$ cat src/rtl/mux_iw_driver_if.sv
// Project-array bus: packed input word and one-hot enable out to the projects,
// and the selected project's output word coming back.
interface mux_iw_driver_if #(
  parameter int NUM_PROJ = 16
);
  logic [17:0]         iw;
  logic [NUM_PROJ-1:0] ena;
  logic [23:0]         ow;

  modport master (output iw, output ena, input ow);
  modport slave  (input iw, input ena, output ow);
endinterface

$ cat src/rtl/mux_iw_driver.sv
// Harness-side driver for the muxed project array: project selection with a
// drain/reset-hold switch sequence, divided project clock, input launch, output capture.
module mux_iw_driver #(
  parameter int NUM_PROJ   = 16,
  parameter int ADDR_W     = 4,
  parameter int CLKDIV_W   = 8,
  parameter int RST_CYCLES = 4
) (
  input  logic                clk,
  input  logic                rst_n,
  input  logic [ADDR_W-1:0]   sel_addr,
  input  logic                sel_valid,
  output logic                sel_ready,
  output logic [ADDR_W-1:0]   active_addr,
  input  logic [CLKDIV_W-1:0] clkdiv,
  input  logic                run,
  input  logic [7:0]          ui_in,
  input  logic [7:0]          uio_in,
  mux_iw_driver_if.master     proj,
  output logic [7:0]          uo_out,
  output logic [7:0]          uio_out,
  output logic [7:0]          uio_oe,
  output logic                cap_valid
);

  localparam int HOLD_W = $clog2(RST_CYCLES + 1);

  typedef enum logic [1:0] {IDLE, DRAIN, RESET_HOLD, RUN} state_t;

  state_t              state_reg, state_next;
  logic [ADDR_W-1:0]   addr_reg, addr_next;
  logic [ADDR_W-1:0]   active_addr_reg, active_addr_next;
  logic [NUM_PROJ-1:0] ena_reg, ena_next, ena_dec;
  logic                pclk_reg, pclk_next;
  logic                prst_reg, prst_next;
  logic [15:0]         data_reg, data_next;
  logic [CLKDIV_W-1:0] cnt_reg, cnt_next;
  logic                drain_cnt_reg, drain_cnt_next;
  logic [HOLD_W-1:0]   hold_cnt_reg, hold_cnt_next;
  logic [23:0]         cap_reg, cap_next;
  logic                cap_valid_reg, cap_valid_next;

  logic accept, div_en, tc, fall_tog, hold_done, addr_ok, capture;

  assign sel_ready = (state_reg == IDLE) || (state_reg == RUN);
  assign accept    = sel_valid && sel_ready;
  assign div_en    = (state_reg == RESET_HOLD) || ((state_reg == RUN) && run);
  assign tc        = div_en && (cnt_reg == clkdiv);
  assign fall_tog  = tc && pclk_reg;
  assign hold_done = (state_reg == RESET_HOLD) && fall_tog &&
                     (hold_cnt_reg == HOLD_W'(RST_CYCLES - 1));
  assign addr_ok   = 32'(addr_reg) < 32'(NUM_PROJ);
  // Sample ow on the last low-phase cycle, unless a switch is being accepted.
  assign capture   = (state_reg == RUN) && tc && !pclk_reg && !accept;

  genvar gi;
  generate
    for (gi = 0; gi < NUM_PROJ; gi++) begin : g_ena_dec
      assign ena_dec[gi] = (addr_reg == ADDR_W'(gi));
    end
  endgenerate

  // FSM state register
  always_ff @(posedge clk or negedge rst_n) begin
    if (!rst_n) state_reg <= IDLE;
    else        state_reg <= state_next;
  end

  // FSM next-state logic
  always_comb begin
    state_next = state_reg;
    case (state_reg)
      IDLE:       if (accept) state_next = DRAIN;
      DRAIN:      if (drain_cnt_reg) state_next = addr_ok ? RESET_HOLD : IDLE;
      RESET_HOLD: if (hold_done) state_next = RUN;
      RUN:        if (accept) state_next = DRAIN;
      default:    state_next = IDLE;
    endcase
  end

  // FSM outputs and datapath next values
  always_comb begin
    addr_next        = addr_reg;
    active_addr_next = active_addr_reg;
    ena_next         = ena_reg;
    pclk_next        = pclk_reg;
    prst_next        = prst_reg;
    data_next        = data_reg;
    cnt_next         = cnt_reg;
    hold_cnt_next    = hold_cnt_reg;
    cap_next         = cap_reg;
    cap_valid_next   = 1'b0;
    drain_cnt_next   = (state_reg == DRAIN) && !drain_cnt_reg;

    if (div_en) begin
      if (tc) begin
        cnt_next  = '0;
        pclk_next = ~pclk_reg;
      end else begin
        cnt_next  = cnt_reg + 1'b1;
      end
    end
    // New inputs go out on the falling toggle: half a period of setup.
    if (fall_tog) data_next = {uio_in, ui_in};
    if ((state_reg == RESET_HOLD) && fall_tog) hold_cnt_next = hold_cnt_reg + 1'b1;
    if (hold_done) prst_next = 1'b1;

    if ((state_reg == DRAIN) && drain_cnt_reg && addr_ok) begin
      ena_next         = ena_dec;
      active_addr_next = addr_reg;
    end

    if (capture) begin
      cap_next       = proj.ow;
      cap_valid_next = 1'b1;
    end

    if (accept) begin
      addr_next      = sel_addr;
      ena_next       = '0;
      pclk_next      = 1'b0;
      prst_next      = 1'b0;
      cnt_next       = '0;
      hold_cnt_next  = '0;
      drain_cnt_next = 1'b0;
      data_next      = data_reg;
    end
  end

  always_ff @(posedge clk or negedge rst_n) begin
    if (!rst_n) begin
      addr_reg        <= '0;
      active_addr_reg <= '0;
      ena_reg         <= '0;
      pclk_reg        <= 1'b0;
      prst_reg        <= 1'b0;
      data_reg        <= '0;
      cnt_reg         <= '0;
      drain_cnt_reg   <= 1'b0;
      hold_cnt_reg    <= '0;
      cap_reg         <= '0;
      cap_valid_reg   <= 1'b0;
    end else begin
      addr_reg        <= addr_next;
      active_addr_reg <= active_addr_next;
      ena_reg         <= ena_next;
      pclk_reg        <= pclk_next;
      prst_reg        <= prst_next;
      data_reg        <= data_next;
      cnt_reg         <= cnt_next;
      drain_cnt_reg   <= drain_cnt_next;
      hold_cnt_reg    <= hold_cnt_next;
      cap_reg         <= cap_next;
      cap_valid_reg   <= cap_valid_next;
    end
  end

  assign proj.iw     = {data_reg, prst_reg, pclk_reg};
  assign proj.ena    = ena_reg;
  assign active_addr = active_addr_reg;
  assign uo_out      = cap_reg[7:0];
  assign uio_out     = cap_reg[15:8];
  assign uio_oe      = cap_reg[23:16];
  assign cap_valid   = cap_valid_reg;

endmodule

$ cat src/flat_wrapper.sv
// flat-port wrapper written by rule: the top's interface ports become plain ports
module mux_iw_driver_flat 
#(
  parameter int NUM_PROJ   = 16,
  parameter int ADDR_W     = 4,
  parameter int CLKDIV_W   = 8,
  parameter int RST_CYCLES = 4
)
  (clk, rst_n, sel_addr, sel_valid, sel_ready, active_addr, clkdiv, run, ui_in, uio_in, uo_out, uio_out, uio_oe, cap_valid, proj_iw, proj_ena, proj_ow);
  mux_iw_driver_if #(.NUM_PROJ(NUM_PROJ)) proj_i ();
  input  logic clk;
  input  logic rst_n;
  input  logic [ADDR_W-1:0] sel_addr;
  input  logic sel_valid;
  output logic sel_ready;
  output logic [ADDR_W-1:0] active_addr;
  input  logic [CLKDIV_W-1:0] clkdiv;
  input  logic run;
  input  logic [7:0] ui_in;
  input  logic [7:0] uio_in;
  output logic [7:0] uo_out;
  output logic [7:0] uio_out;
  output logic [7:0] uio_oe;
  output logic cap_valid;
  output wire logic [$bits(proj_i.iw)-1:0] proj_iw;
  output wire logic [$bits(proj_i.ena)-1:0] proj_ena;
  input wire logic [$bits(proj_i.ow)-1:0] proj_ow;
  assign proj_iw = proj_i.iw;
  assign proj_ena = proj_i.ena;
  assign proj_i.ow = proj_ow;
  mux_iw_driver #(.NUM_PROJ(NUM_PROJ), .ADDR_W(ADDR_W), .CLKDIV_W(CLKDIV_W), .RST_CYCLES(RST_CYCLES)) u_core (.clk(clk), .rst_n(rst_n), .sel_addr(sel_addr), .sel_valid(sel_valid), .sel_ready(sel_ready), .active_addr(active_addr), .clkdiv(clkdiv), .run(run), .ui_in(ui_in), .uio_in(uio_in), .proj(proj_i), .uo_out(uo_out), .uio_out(uio_out), .uio_oe(uio_oe), .cap_valid(cap_valid));
endmodule
$ cat config.mk
export PLATFORM = ihp-sg13g2
export DESIGN_NAME = mux_iw_driver_flat
export DESIGN_NICKNAME = d
export VERILOG_FILES = /design/src/rtl/mux_iw_driver_if.sv /design/src/rtl/mux_iw_driver.sv /design/src/flat_wrapper.sv
export SDC_FILE = /design/constraint.sdc
export NUM_CORES = 1
export LEC_CHECK = 0
export ABC_CLOCK_PERIOD_IN_PS = 1750
export BUFFER_PORTS_ARGS = -buffer_cell sg13g2_buf_2
export CORE_MARGIN = 20
export CORE_UTILIZATION = 45
export CTS_BUF_LIST = sg13g2_buf_8
export DETAILED_ROUTE_END_ITERATION = 6
export PLACE_DENSITY = 0.69
export REMOVE_ABC_BUFFERS = 1
export SYNTH_ARGS = -nofsm -noshare
export SYNTH_HDL_FRONTEND = slang
export SYNTH_SLANG_ARGS = --single-unit
$ cat constraint.sdc
create_clock -name clk -period 1.75 [get_ports clk]
set_input_delay 0.175 -clock clk [delete_from_list [all_inputs] [get_ports clk]]
set_output_delay 0.175 -clock clk [all_outputs]
set_load 0.03 [all_outputs]
==> results of run 1 <==
per-layer routing:
layer	up-vias	global-route usage [%]	routed length, um
Metal4	0	0	101
Metal2	1220	16.6	6630
Metal3	16	12.1	6460
Metal1	1408	-	-
Metal5	-	0	0
worst max-delay path by stage:
| stage | to | slack, ns | cells past startpoint |
|---|---|---|---|
| 5_1_grt | u_core.cap_reg[7]$_DFFE_PN0P_ | 0.09 | 5 |
| 6_report | u_core.cap_reg[18]$_DFFE_PN0P_ | 0.25 | 5 |
| 2_1_floorplan | u_core.cap_reg[0]$_DFFE_PN0P_ | -0.26 | 4 |
| 3_3_place_gp | u_core.cap_reg[9]$_DFFE_PN0P_ | 0.30 | 6 |
| 3_5_place_dp | u_core.cap_reg[11]$_DFFE_PN0P_ | 0.23 | 5 |
| 4_1_cts | u_core.cap_reg[22]$_DFFE_PN0P_ | 0.21 | 5 |
through the flow:
step                cell area, um^2  hold WS (ns)  cells  TNS (ns)  utilization [%]
detailed placement             7650         0.258    427         0             56.5
CTS                            8130         0.123    459         0             60.0
global route                   8130         0.117    459         0             60.0
floorplan                      6270         0.242    269     -6.15                -
global placement               7650         0.254    427         0             56.5
finish                         8130         0.138    459         0             60.0
cell families after synthesis:
kind of cell	Yosys count	share of synthesized area, %
flops	81	61.4
simple gates	90	13.4
compound gates	24	3.51
buf+inv	23	3.34
xor+xnor	18	4.04
mux	51	14.3
power by group through the flow:
stage	sequential, uW	clock (uW)	combinational, uW
final	2990	1230	1010
after global routing	3010	1330	1110
after CTS	2990	1250	1020
after detailed placement	3010	0	1010
after global placement	3010	0	1000
after floorplan	3160	0	439
synthesized netlist by cell type:
| cell type | n | area [um^2] |
|---|---|---|
| buf_2 | 1 | 9.07 |
| xnor2_1 | 9 | 131 |
| xor2_1 | 9 | 131 |
| or3_1 | 1 | 12.7 |
| dfrbpq_1 | 81 | 3970 |
| nand3b_1 | 2 | 25.4 |
| a221oi_1 | 1 | 14.5 |
| nor2_1 | 7 | 50.8 |
| nand4_1 | 6 | 65.3 |
| or4_1 | 3 | 43.5 |
| a21oi_1 | 11 | 99.8 |
| and2_1 | 3 | 27.2 |
| buf_1 | 13 | 94.3 |
| inv_1 | 5 | 27.2 |
| mux2_1 | 51 | 925 |
| nand2_1 | 15 | 109 |
| nor2b_1 | 4 | 36.3 |
| nor3_1 | 11 | 99.8 |
| nand2b_2 | 1 | 14.5 |
| o21ai_1 | 11 | 99.8 |
| a21o_1 | 1 | 12.7 |
| nand3_1 | 27 | 245 |
| nor4_1 | 3 | 32.7 |
| nor4_2 | 2 | 43.5 |
| nand2b_1 | 2 | 18.1 |
| and4_1 | 1 | 14.5 |
| buf_4 | 1 | 14.5 |
| buf_8 | 3 | 70.8 |
| and3_1 | 2 | 25.4 |
area by class of cell:
cell class / instances / area [um^2] / share of cell area (%)
Sequential cell: 81 / 3970 / 48.8
Multi-Input combinational cell: 183 / 2280 / 28.0
Timing Repair Buffer: 158 / 1380 / 17.0
Clock buffer: 17 / 401 / 4.93
Clock inverter: 15 / 81.6 / 1.00
Inverter: 5 / 27.2 / 0.335
worst register-to-register path, stage by stage, from the launching register on:
cell	delay, ns
dfrbpq_1	0.23
xnor2_1	0.13
nand4_1	0.26
nor4_2	0.34
buf_2	0.23
mux2_1	0.19
==> results_dict.tcl, run 1 <==
set metrics [dict create \
    drt_iter0_markers 174 \
    cts_resized 0 \
    ant_nets 0 \
    clock_skew_ns 0.00260 \
    cts_buffer_depth 2 \
    route.detailed.drc 0 \
    final-setup-viol-count 0 \
    fillerInstances 693 \
    cts_tree "built" \
    critPathSlowestCell "nor4_2" \
    path_cells "xnor2_1 -> nand4_1 -> nor4_2 -> buf_2 -> mux2_1" \
    pwr-share-comb_pct 19.3 \
    critical-path-top-delay-family "simple AND/OR/NAND/NOR gates" \
    hpwl_um 10500 \
    synth_warnings 1 \
    largest_reg_flops 24 \
    timing.rr.end "u_core.cap_reg[18]$_DFFE_PN0P_" \
    p_clk_share_pct 23.6 \
    yosysUniqueCellTypes 29 \
    min_to "u_core.data_reg[11]$_DFFE_PN0P_" \
    antenna_found_initial 0 \
    port_buffers 119 \
    crit_arrival_ns 1.60 \
    hold_buffers 0 \
    taps 0 \
    antenna_cells 0 \
    r2r-start "u_core.cnt_reg[5]$_DFFE_PN0P_" \
    via_per_inst 5.76 \
    mostFrequentLayoutCells "buf_2 (124), dfrbpq_1 (81), mux2_1 (51)" \
    fmax_mhz 667 \
    worstSetupStartpointType "register" \
    p_switching_uw 1240 \
    cp_max_fo 7 \
    sw_frac_of_total_pct 23.8 \
    nets 502 \
    rr_worst_depth 5 \
    worstHoldStart "uio_in[3]" \
    vdd_drop_max_uv 8980 \
    synthesis.instances 287 \
    worstSetupPathType "register to register" \
    path_buf_inv 1 \
    ys_ff_latch 81 \
    clock_latency_ns 0.22 \
    drv_fanout 1 \
    firstDrtPassIters 4 \
    status "finished with violations" \
    finalPower_uw 5230 \
    max_stage_delay_ns 0.34 \
    rrSetupSlack_ns 0.25 \
    syn_area_um2 6460 \
    fin_crit_ns 1.50 \
    track_usage_pct 7.07 \
    power.internal_uw 3990 \
    core.rowCount 30 \
    die_h_um 160 \
    drv_cap 0 \
    vias 2644 \
    hold_depth 2 \
    grt_overflow 0 \
    critical_path_required_ns 1.85 \
    post_drt_wl_per_cell_um 28.7 \
    die_w_um 160 \
    hp-class "input pin to register" \
    crit_start "u_core.cnt_reg[5]$_DFFE_PN0P_" \
    postCtsSetupBuffers 0 \
    htree_levels 4 \
    end_kind "register" \
    power_frac_seq_pct 57.1 \
    power_density_nw_per_um2 643 \
    pin_count 120 \
    yosysSeqAreaShare_pct 61.4 \
    dieArea_um2 25500 \
    setup_slack_ns 0.250 \
    grt_max_degree 17 \
    fin_crit_sh_pct 85.7 \
    rsz0062_at_grt "no" \
    cts_sinks 81 \
    area_delta_synth_final_pct 25.9 \
    grt_pass1_vias 2966 \
    syn_avg_cell_area_um2 22.5 \
    gp_congestion 0.574 \
    violations "fanout limit" \
    grt_pass1_wl_um 20400 \
    cts_root_buf "buf_8" \
    worstMarginPinSlew_ns 0.321 \
    wl_um 13200 \
    initial_core_util_pct 47.7 \
    p_leak_uw 0.391 \
    drive_gt1_share_pct 31.6 \
    hold_viol_final 0 \
    cts.reportedPaths.clkPinSlew_ns 0.03 \
    dp_slack_ns 0.228 \
    core-area_um2 13600 \
    layout_commonest_cell "buf_2" \
    max_slew_margin_pct 87.2 \
    slew_violations 0 \
    cts_made_buffers 17 \
]
No activity file was read; power rests on OpenSTA's default activity.
==> run 2, diff against run 1 <==
- PLACE_DENSITY: 0.69 -> 0.81
==> results_dict.tcl, run 2 (same netlist as run 1, synthesis figures left out) <==
set metrics [dict create \
    power_density_nw_per_um2 643 \
    track_usage_pct 7.19 \
    rsz0062_at_grt "no" \
    drive_gt1_share_pct 30.6 \
    via_per_inst 5.91 \
    nets 504 \
    core.rowCount 30 \
    wl_metal4_um 211 \
    wl_metal2_um 7260 \
    firstDrtPassIters 4 \
    largest_reg_flops 24 \
    cts.reportedPaths.clkPinSlew_ns 0.03 \
    layout_commonest_cell "buf_2" \
    clock_latency_ns 0.23 \
    postCtsSetupBuffers 0 \
    cts_tree "built" \
    crit_arrival_ns 1.65 \
    worstSetupStartpointType "register" \
    gp_congestion 0.563 \
    clock_skew_ns 0.00432 \
    top_layer_used "Metal4" \
    drv_cap 0 \
    pin_count 120 \
    regArea_um2 3970 \
    critical_path_required_ns 1.85 \
    grt_overflow 0 \
    hp-class "input pin to register" \
    grt_pass1_vias 2927 \
    initial_core_util_pct 47.7 \
    grt_max_degree 17 \
    fin_crit_sh_pct 88.7 \
    rr_worst_depth 6 \
    taps 0 \
    wl_um 13400 \
    wl_metal3_um 5970 \
    cts_root_buf "buf_8" \
    slew_violations 0 \
    cts_sinks 81 \
    hold_viol_final 0 \
    die_h_um 160 \
    finalPower_uw 5240 \
    htree_levels 4 \
    die_w_um 160 \
    p_leak_uw 0.392 \
    violations "fanout limit" \
    core-area_um2 13600 \
    mostFrequentLayoutCells "buf_2 (120), dfrbpq_1 (81), mux2_1 (51)" \
    cts_resized 0 \
    final-setup-viol-count 0 \
    route.detailed.drc 0 \
    hpwl_um 10900 \
    vdd_drop_max_uv 7130 \
    antenna_found_initial 0 \
    fmax_mhz 644 \
    dp_slack_ns 0.187 \
    drt_iter0_markers 184 \
    fin_crit_ns 1.55 \
    ant_nets 0 \
    multi_input_area_um2 2280 \
    grt_pass1_wl_um 20900 \
    antenna_cells 0 \
    max_slew_margin_pct 87.7 \
    hold_depth 2 \
    worstSetupPathType "register to register" \
    worstMarginPinSlew_ns 0.309 \
    fillerInstances 676 \
    post_drt_wl_per_cell_um 29.2 \
    cts_buffer_depth 2 \
    hold_buffers 0 \
    drv_fanout 1 \
    port_buffers 119 \
    vias 2724 \
    cts_made_buffers 17 \
    dieArea_um2 25500 \
    area_delta_synth_final_pct 26.1 \
    end_kind "register" \
    setup_slack_ns 0.198 \
    status "finished with violations" \
    cp_max_fo 8 \
]
## run 2: critical path, cell delays in order, from the launching register on
cell and delay [ns]:
dfrbpq_1 0.23, xnor2_1 0.13, nand4_1 0.30, nor4_2 0.22, buf_8 0.13, buf_1 0.20
mux2_1 0.21
## run 2: final timing paths
kind	end	slack, ns	startpoint
worst min-delay path	u_core.data_reg[4]$_DFFE_PN0P_	0.14	ui_in[4]
max in group asynchronous	u_core.cap_valid$_DFF_PN0_	1.01	rst_n
worst max-delay path	u_core.cap_reg[11]$_DFFE_PN0P_	0.20	u_core.cnt_reg[5]$_DFFE_PN0P_
min in group asynchronous	u_core.active_addr[0]$_DFFE_PN0P_	0.31	rst_n
worst max register to register	u_core.cap_reg[11]$_DFFE_PN0P_	0.20	u_core.cnt_reg[5]$_DFFE_PN0P_
worst min register to register	u_core.drain_cnt_reg$_DFF_PN0_	0.26	u_core.drain_cnt_reg$_DFF_PN0_
## run 2: power breakdown
group	internal (uW)	switching, uW	total [uW]
sequential	2870	134	3000
clock	733	504	1240
combinational	390	611	1000
total	3990	1250	5240
## run 2: through the flow
stage | hold WS (ns) | setup TNS (ns) | cell area [um^2] | instances | utilization (%)
floorplan | 0.242 | -6.15 | 6270 | 269 | -
global placement | 0.252 | 0 | 7670 | 429 | 56.6
detailed placement | 0.255 | 0 | 7670 | 429 | 56.6
CTS | 0.125 | 0 | 8150 | 461 | 60.1
global route | 0.117 | 0 | 8150 | 461 | 60.1
finish | 0.138 | 0 | 8150 | 461 | 60.1
## run 2: layer usage
metal / up-vias / GRT usage [%]
Metal5: - / 0
Metal4: 0 / 0
Metal3: 40 / 11.3
Metal2: 1262 / 18.3
Metal1: 1422 / -
## run 2: final cells by class
class	count	area share [%]
timing repair buffer	160	17.1
clock inverter	15	1.00
clock buffer	17	4.92
inverter	5	0.334
multi-input combinational	183	27.9
sequential	81	48.7
==> run 3, diff against run 2 <==
- CORE_UTILIZATION: 45 -> 53
- PLACE_DENSITY: 0.81 -> 0.92
==> results_dict.tcl, run 3 (same netlist as run 1, synthesis figures left out) <==
set metrics [dict create \
    status "finished with violations" \
    violations "fanout limit" \
    hold_viol_final 0 \
    firstDrtPassIters 4 \
    largest_reg_flops 24 \
    slew_violations 0 \
    antenna_found_initial 0 \
    hp-class "input pin to register" \
    worstSetupPathType "register to register" \
    post_drt_wl_per_cell_um 30.4 \
    fin_crit_ns 1.57 \
    p_leak_uw 0.278 \
    taps 0 \
    path_cells "xnor2_1 -> nand4_1 -> nor4_2 -> buf_2 -> mux2_1" \
    pin_count 120 \
    cp_max_fo 8 \
    port_buffers 119 \
    initial_core_util_pct 55.5 \
    fmax_mhz 638 \
    worstMarginPinSlew_ns 0.338 \
    cts_sinks 81 \
    end_kind "register" \
    max_stage_delay_ns 0.37 \
    gp_congestion 0.524 \
    grt_pass1_vias 2942 \
    die_w_um 150 \
    layout_commonest_cell "buf_2" \
    cts_resized 0 \
    critPathSlowestCell "nor4_2" \
    crit_arrival_ns 1.67 \
    max_slew_margin_pct 86.5 \
    hpwl_um 11000 \
    ant_nets 0 \
    worstSetupStartpointType "register" \
    grt_overflow 0 \
    grt_pass1_wl_um 20900 \
    final-setup-viol-count 0 \
    drv_fanout 1 \
    mostFrequentLayoutCells "buf_2 (121), dfrbpq_1 (81), mux2_1 (51)" \
    clock_latency_ns 0.23 \
    setup_tns_ns 0 \
    grt_max_degree 17 \
    drv_cap 0 \
    core.rowCount 28 \
    hold_buffers 0 \
    cts_buffer_depth 2 \
    antenna_cells 0 \
    htree_levels 4 \
    postCtsSetupBuffers 0 \
    nets 501 \
    cts_made_buffers 17 \
    fin_crit_sh_pct 89.5 \
    die_h_um 150 \
    critical_path_required_ns 1.86 \
    cts_tree "built" \
    route.detailed.drc 0 \
    setup_slack_ns 0.183 \
    core-area_um2 11600 \
    cts.reportedPaths.clkPinSlew_ns 0.03 \
    clock_skew_ns 0.00614 \
    post-route-util_pct 70.0 \
    rsz0062_at_grt "no" \
    wl_um 13900 \
    drt_iter0_markers 246 \
    vias 2777 \
    cts_root_buf "buf_8" \
    area_delta_synth_final_pct 26.0 \
    via_per_inst 6.06 \
    track_usage_pct 8.52 \
    power_density_nw_per_um2 645 \
    dp_slack_ns 0.180 \
    dieArea_um2 22600 \
    drive_gt1_share_pct 31.7 \
    vdd_drop_max_uv 7060 \
]
run 3: power breakdown:
group	internal [uW]	switching, uW
clock	732	500
sequential	2860	130
combinational	384	642
run 3: area by class of cell:
cell class	instances	area [um^2]
clock buffers	17	401
clock inverters	15	81.6
fillers	507	3490
inverters	5	27.2
multi-input cells	183	2280
flip-flops and latches	81	3970
repair buffers	157	1390
run 3: worst paths after layout:
path | start | end | slack [ns] | cells after the start
worst min register to register | u_core.drain_cnt_reg$_DFF_PN0_ | u_core.drain_cnt_reg$_DFF_PN0_ | 0.27 | 1
min in group asynchronous | rst_n | u_core.cnt_reg[1]$_DFFE_PN0P_ | 0.20 | 1
worst max register to register | u_core.cnt_reg[1]$_DFFE_PN0P_ | u_core.cap_reg[14]$_DFFE_PN0P_ | 0.18 | 5
worst min-delay path | ui_in[1] | u_core.data_reg[1]$_DFFE_PN0P_ | 0.14 | 2
worst max-delay path | u_core.cnt_reg[1]$_DFFE_PN0P_ | u_core.cap_reg[14]$_DFFE_PN0P_ | 0.18 | 5
max in group asynchronous | rst_n | u_core.hold_cnt_reg[2]$_DFFE_PN0P_ | 1.00 | 3
run 3: critical path, delay by kind of cell, from the launching register on:
family | cells | cell delay, ns
xor+xnor | 1 | 0.12
buf+inv | 1 | 0.24
flops | 1 | 0.22
mux | 1 | 0.19
simple gates | 2 | 0.68
run 3: stage by stage:
stage               power (uW)  hold WS, ns  instances  area (um^2)
detailed placement        4030        0.263        426         7660
floorplan                 3600        0.242        269         6270
finish                    5250        0.137        458         8140
global placement          3970        0.251        426         7660
global route              5440        0.119        458         8140
CTS                       5270        0.123        458         8140
run 3: layer usage:
metal   routed length (um)  share of wire [%]  up-vias  track usage [%]
Metal4                 321                2.3        0            0.228
Metal5                   0                  0        -                0
Metal1                   -                  -     1420                -
Metal3                6060                 44       75             13.2
Metal2                7540                 54     1282             21.7
